--- config.mk ---
export PLATFORM = ihp-sg13g2
export DESIGN_NAME = div_issue_ctrl
export DESIGN_NICKNAME = d
export VERILOG_FILES = /design/src/rtl/div_pkg.sv /design/src/rtl/div_watchdog.sv /design/src/rtl/div_issue_ctrl.sv
export SDC_FILE = /design/constraint.sdc
export NUM_CORES = 1
export LEC_CHECK = 0
export ABC_AREA = 1
export BUFFER_PORTS_ARGS = -buffer_cell sg13g2_buf_2
export CAP_MARGIN = 20
export CORE_MARGIN = 20
export CORE_UTILIZATION = 55
export DETAILED_ROUTE_END_ITERATION = 8
export PLACE_DENSITY = 0.87
export SLEW_MARGIN = 20
export SYNTH_ARGS = -nofsm -noshare
export SYNTH_HDL_FRONTEND = slang
export SYNTH_SLANG_ARGS = --single-unit
--- constraint.sdc ---
create_clock -name i_clk -period 2.4 [get_ports i_clk]
set_input_delay 0.6 -clock i_clk [delete_from_list [all_inputs] [get_ports i_clk]]
set_output_delay 0.6 -clock i_clk [all_outputs]
set_load 0.1 [all_outputs]
--- src/rtl/div_pkg.sv ---
`default_nettype none
// +----------------------------------------------------------------------+
// | div_pkg : shared constants for the divider issue/collect stage       |
// | Rev 1.0                                                              |
// +----------------------------------------------------------------------+
package div_pkg;

  localparam int         c_DEF_WIDTH   = 4;

  localparam logic [1:0] c_IDLE        = 2'd0;
  localparam logic [1:0] c_LAUNCH      = 2'd1;
  localparam logic [1:0] c_WAIT        = 2'd2;
  localparam logic [1:0] c_RESP        = 2'd3;

  // Every quotient bit is set in a divide-by-zero response.
  localparam logic       c_DZ_QUOT_BIT = 1'b1;

endpackage
`default_nettype wire

--- src/rtl/div_watchdog.sv ---
`default_nettype none
// +----------------------------------------------------------------------+
// | div_watchdog : saturating WAIT-cycle counter, flags the cycle whose   |
// | increment reaches TIMEOUT. Rev 1.0                                    |
// +----------------------------------------------------------------------+
module div_watchdog #(
  parameter int TIMEOUT = 15,
  parameter int TO_W    = 4
) (
  input  logic i_clk,
  input  logic i_rst,
  input  logic i_clr,
  input  logic i_en,
  output logic o_expired
);

  localparam logic [TO_W-1:0] c_LIMIT = TO_W'(TIMEOUT);

  logic [TO_W-1:0] r_count;
  logic [TO_W-1:0] w_next;

  always_comb begin
    w_next = (r_count == c_LIMIT) ? r_count : r_count + TO_W'(1);
  end

  assign o_expired = i_en && (w_next == c_LIMIT);

  always_ff @(posedge i_clk) begin
    if (i_rst || i_clr) begin
      r_count <= '0;
    end else if (i_en) begin
      r_count <= w_next;
    end
  end

endmodule
`default_nettype wire

--- src/rtl/div_issue_ctrl.sv ---
`default_nettype none
// +----------------------------------------------------------------------+
// | div_issue_ctrl : issue/collect stage for the sequential divider core  |
// | with divide-by-zero screening and a hung-core watchdog. Rev 1.0       |
// +----------------------------------------------------------------------+
module div_issue_ctrl
  import div_pkg::*;
#(
  parameter int WIDTH   = c_DEF_WIDTH,
  parameter int TIMEOUT = 15,
  parameter int TO_W    = 4
) (
  input  logic             i_clk,
  input  logic             i_rst,
  input  logic             s_valid,
  output logic             s_ready,
  input  logic [WIDTH-1:0] s_dividend,
  input  logic [WIDTH-1:0] s_divisor,
  output logic [WIDTH-1:0] core_data_1,
  output logic [WIDTH-1:0] core_data_2,
  output logic             core_start,
  input  logic             core_done,
  input  logic [WIDTH-1:0] core_q,
  input  logic [WIDTH-1:0] core_r,
  output logic             m_valid,
  input  logic             m_ready,
  output logic [WIDTH-1:0] m_quot,
  output logic [WIDTH-1:0] m_rem,
  output logic             m_dz,
  output logic             m_err,
  output logic [1:0]       o_state
);

  localparam logic [WIDTH-1:0] c_DZ_QUOT = {WIDTH{c_DZ_QUOT_BIT}};

  logic [1:0]       r_state;
  logic             r_done_prev;
  logic [WIDTH-1:0] r_data_1;
  logic [WIDTH-1:0] r_data_2;
  logic [WIDTH-1:0] r_quot;
  logic [WIDTH-1:0] r_rem;
  logic             r_dz;
  logic             r_err;

  logic             w_done_edge;
  logic             w_wd_clr;
  logic             w_wd_en;
  logic             w_expired;

  // done_prev follows core_done through LAUNCH, so a done level left over
  // from the previous op must fall and rise again before it counts.
  assign w_done_edge = core_done & ~r_done_prev;
  assign w_wd_clr    = (r_state == c_LAUNCH);
  assign w_wd_en     = (r_state == c_WAIT) & ~w_done_edge;

  div_watchdog #(
    .TIMEOUT (TIMEOUT),
    .TO_W    (TO_W)
  ) u_watchdog (
    .i_clk     (i_clk),
    .i_rst     (i_rst),
    .i_clr     (w_wd_clr),
    .i_en      (w_wd_en),
    .o_expired (w_expired)
  );

  always_ff @(posedge i_clk) begin
    if (i_rst) begin
      r_state     <= c_IDLE;
      r_done_prev <= 1'b0;
      r_data_1    <= '0;
      r_data_2    <= '0;
      r_quot      <= '0;
      r_rem       <= '0;
      r_dz        <= 1'b0;
      r_err       <= 1'b0;
    end else begin
      r_done_prev <= core_done;
      case (r_state)
        c_IDLE: begin
          if (s_valid) begin
            if (s_divisor != '0) begin
              r_data_1 <= s_divisor;
              r_data_2 <= s_dividend;
              r_state  <= c_LAUNCH;
            end else begin
              r_quot  <= c_DZ_QUOT;
              r_rem   <= s_dividend;
              r_dz    <= 1'b1;
              r_err   <= 1'b0;
              r_state <= c_RESP;
            end
          end
        end
        c_LAUNCH: begin
          r_state <= c_WAIT;
        end
        c_WAIT: begin
          if (w_done_edge) begin
            r_quot  <= core_q;
            r_rem   <= core_r;
            r_dz    <= 1'b0;
            r_err   <= 1'b0;
            r_state <= c_RESP;
          end else if (w_expired) begin
            r_quot  <= '0;
            r_rem   <= '0;
            r_dz    <= 1'b0;
            r_err   <= 1'b1;
            r_state <= c_RESP;
          end
        end
        default: begin
          if (m_ready) begin
            r_state <= c_IDLE;
          end
        end
      endcase
    end
  end

  assign s_ready     = (r_state == c_IDLE);
  assign core_start  = (r_state == c_LAUNCH);
  assign m_valid     = (r_state == c_RESP);
  assign core_data_1 = r_data_1;
  assign core_data_2 = r_data_2;
  assign m_quot      = r_quot;
  assign m_rem       = r_rem;
  assign m_dz        = r_dz;
  assign m_err       = r_err;
  assign o_state     = r_state;

endmodule
`default_nettype wire

== Word-level counts from Yosys, hierarchy flattened ==
Index checks and enable logic that the tools add are counted.

* Logic and storage cells: 57
* Input port bits: 21
* Register bits after elaboration: 25

* Bitwise operators: 4
* Muxes and demuxes: 26
* Reductions and logical operators: 9
* Add/subtract/negate cells: 1
* Eq/ne operators: 8

{| class="wikitable"
|+ Operators with widths
! cell !! count
|-
| two-way mux 4 bit || 8
|-
| one-hot mux 4 bit (2 select lines) || 2
|-
| two-way mux 2 bit || 5
|-
| equality test 4 bit (second input constant) || 2
|-
| two-way mux 1 bit || 8
|-
| nonzero test 4 bit || 2
|-
| one-hot mux 2 bit (3 select lines) || 1
|-
| AND reduction 3 bit || 2
|-
| adder 4 x 1 -> 4 bit (second input constant) || 1
|-
| equality test 2 bit (second input constant) || 2
|-
| != test 2 bit (second input constant) || 2
|-
| one-hot mux 1 bit (2 select lines) || 2
|-
| AND reduction 4 bit || 1
|-
| != test 3 x 2 -> 1 bit (second input constant) || 1
|-
| AND 1 bit || 2
|-
| equality test 2 x 1 -> 1 bit (second input constant) || 1
|-
| zero test 2 bit || 1
|-
| NOT 1 bit || 2
|-
| nonzero test 2 bit || 1
|-
| logical AND 1 bit || 1
|-
| logical OR 1 bit || 1
|}

== Logic depth before layout (Yosys ltp) ==
* Depth in word-level cells: 8
* Mapped depth: 9
* Gate-level depth less buffers: 9

== Cells and area by module ==
From an unflattened synthesis, not the netlist that was laid out.

* Cells, all modules: 162
* Area, all modules: 2362.2 sq um

{| class="wikitable"
|+ By module, submodules not included
! module !! area each (sq um) !! cells each !! times used
|-
| div_issue_ctrl || 1990.2 || 135 || 1
|-
| div_watchdog || 372.0 || 27 || 1
|}

== Worst setup path before layout ==
No wires, ideal clock.

* Kind: register to output
* Start: register r_state[0] (netlist: o_state[0])
* End: output port core_start
* Data arrival time: 1.235 ns
* Path slack: 0.565 ns
* Cell stages (with the launch flop): 3
* Cell sequence: dfrbpq_1 inv_4 nor2_1

* Word-level cells in the longest chain between the ends: 1

{| class="wikitable"
|+ Ends and longest elaborated chain
! what !! line !! text
|-
| start, declared || div_issue_ctrl.sv:36 || <nowiki>logic [1:0] r_state;</nowiki>
|-
| start signal, assigned || div_issue_ctrl.sv:69 || <nowiki>r_state <= c_IDLE;</nowiki>
|-
| start signal, assigned || div_issue_ctrl.sv:85 || <nowiki>r_state <= c_LAUNCH;</nowiki>
|-
| start signal, assigned || div_issue_ctrl.sv:91 || <nowiki>r_state <= c_RESP;</nowiki>
|-
| equality test 2 x 1 -> 1 bit || div_issue_ctrl.sv:123 || <nowiki>assign core_start = (r_state == c_LAUNCH);</nowiki>
|-
| end, declared || div_issue_ctrl.sv:21 || <nowiki>output logic core_start,</nowiki>
|}

No other way between the ends.

== Worst setup path in the final report ==
* Start: register r_state[0] (netlist: o_state[0])
* End: output port m_valid

* Word-level cells in the longest chain between the ends: 1

{| class="wikitable"
|+ Ends and longest elaborated chain
! what !! line !! text
|-
| equality test 2 bit || div_issue_ctrl.sv:124 || <nowiki>assign m_valid = (r_state == c_RESP);</nowiki>
|-
| end, declared || div_issue_ctrl.sv:25 || <nowiki>output logic m_valid,</nowiki>
|}

No other way between the ends.

==> run metrics <==
status=completed; IO Pins=44; Final Hold Viols=0; max-fanout violation count=0; clock latency on the worst-skew pair=0.20 ns; fillers=178; type of the worst min-delay path=reg -> reg; Port Buffers=43; WL/cell=19.9 um; CP Data Required Time=1.80 ns; clk slew on worst S/H paths=0.08 ns; register area share after synthesis=51.5%; WL Metal2=2.68 mm; Max Freq=678 MHz; footprint of the multi-input gates=976 um^2; min cycle time layout=1.48 ns; number of synthesized register bits=25; Worst EP arrival=0.88 ns; most frequent cells in the layout=buf_2 (48), nor2_1 (27), dfrbpq_1 (25), tiehi (25), nand2_1 (24); storage element area=0.00122 mm^2; clock skew=0.0104 ns; syn avg cell area=14.4 um^2; post-route ant nets=0; crit start category=register; Syn Inst Count=165; TNS Setup=0 ns; Core ar.=0.00395 mm^2; crit path max fanout=6; RSZ-0062 raised after global routing=no; Metal4 Wirelength=94 um; Cell Area, Synth=0.00238 mm^2; Remaining Overflow, GRT=0; aggregate global-route resource usage=6.43%; TritonRoute pass-1 iters=4; critical path endpoint category=primary output; Final Max Tran Viols=0; area grow syn2layout=26.5%; Via Count=1,240; Starting Density=60.2%; Num CTS Buffers=5; share of cells above drive strength 1=25.5%; Residual DRC=0; Yosys warning count=1; # diodes=0; Final nets=263; tap cells=0; Starting DRT DRC Count=96; Max-Cap Viols=0; Die ar.=0.0112 mm^2; Setup Fix Bufs, Post-CTS=0; clock tree sinks=25; Final period util=61.5%; total routed wirelength=4.83 mm; CTS tree=done; LEAKAGE=75.4 nW; die span in y=106 um; vias in the first global route=1,279; global-route wire length before repair=7.95 mm; PwrDens=429 mW/mm^2; Root Buffer=buf_2; Final GP Congestion=0.549; FP Rows=16; Slew Limit Headroom=91.2%; most common cell after layout, fill and taps aside=buf_2; die span in x=106 um; Final Setup Violations=0; VDD IR-drop max=0.00606 V; Resized cells post-CTS=0; H-tree Lvls=2; Clock Path Buffers=2; initial antenna violation count=0; routed length on Metal3=2.05 mm; Final Util=76.2%; Crit Path Category=reg -> out; DP Wirelength=4.05 mm; Netlist cell types=21; Worst-Margin Slew=0.222 ns; vias per std cell=5.10; pin count of the biggest net entering global routing=9; cts hold-fix bufs=0
registers in the layout (all words and copies together), names as in the netlist:
register / flops
o_state: 2
core_data_1: 4
m_quot: 4
m_dz: 1
core_data_2: 4
m_err: 1
r_done_prev: 1
m_rem: 4
u_watchdog.r_count: 4
worst paths after layout:
kind | start | endpoint | slack (ns) | cells after the start
hold reg to reg | m_dz$_SDFFE_PP0P_ | m_dz$_SDFFE_PP0P_ | 0.31 | 2
hold / removal | m_dz$_SDFFE_PP0P_ | m_dz$_SDFFE_PP0P_ | 0.31 | 2
setup reg to reg | o_state[1]$_SDFFE_PP0P_ | core_data_2[2]$_SDFFE_PP0P_ | 1.18 | 7
setup / recovery | o_state[0]$_SDFFE_PP0P_ | m_valid | 0.92 | 3
where the power goes:
part / total, W / internal (W) / switching, W
clock: 0.000134 / 0.0000459 / 0.0000881
combinational: 0.000482 / 0.000105 / 0.000377
sequential: 0.000674 / 0.000645 / 0.0000286
critical path: stages, from the launching register on:
cell and delay (ns):
dfrbpq_1 0.30, nand2_1 0.10, inv_1 0.06, buf_2 0.22
final cells by class:
class,instances,area share (%)
clock buffer,5,1.51
inverter,22,4.34
timing repair buffer,49,14.4
tie,25,6.03
multi-input combinational,114,32.4
sequential,25,40.7
clock inverter,3,0.543
through the flow:
step	cells	power (W)	hold WS, ns	setup slack (ns)	area [um^2]
final	243	0.00129	0.308	0.925	3010
after detailed placement	235	0.00117	0.289	0.829	2950
after floorplan	189	0.00107	0.288	0.565	2550
after CTS	243	0.00129	0.312	0.921	3010
after global routing	243	0.00134	0.336	0.842	3010
after global placement	235	0.00116	0.285	0.878	2950
routing by layer:
metal	share of wire [%]	global-route usage, %	vias up
Metal1	-	-	675
Metal5	0	0	-
Metal2	56	17.2	539
Metal3	42	9.52	26
Metal4	1.9	0	0
cells by family after synthesis:
group | share of synthesized area, %
flip-flops | 51.5
other | 0.305
AO/OA/AOI/OAI | 12.3
AND/OR/NAND/NOR | 28.8
buffers and inverters | 7.17
synthesized netlist by cell type:
library cell	instances	share of area (%)
a21oi_1	17	6.5
nor2_2	5	2.3
nand2_2	5	2.3
tiehi	1	0.31
nand2b_1	2	0.76
buf_2	1	0.38
nand4_1	1	0.46
a21oi_2	1	0.61
nor2_1	27	8.2
nand2_1	24	7.3
inv_1	20	4.6
buf_1	1	0.31
o21ai_1	10	3.8
nor3_1	4	1.5
buf_8	1	0.99
nor2b_2	1	0.53
nor2b_1	4	1.5
a22oi_1	3	1.4
dfrbpq_1	25	51
inv_4	2	0.92
nand3_1	10	3.8
Power figures use the tool's default switching activity.
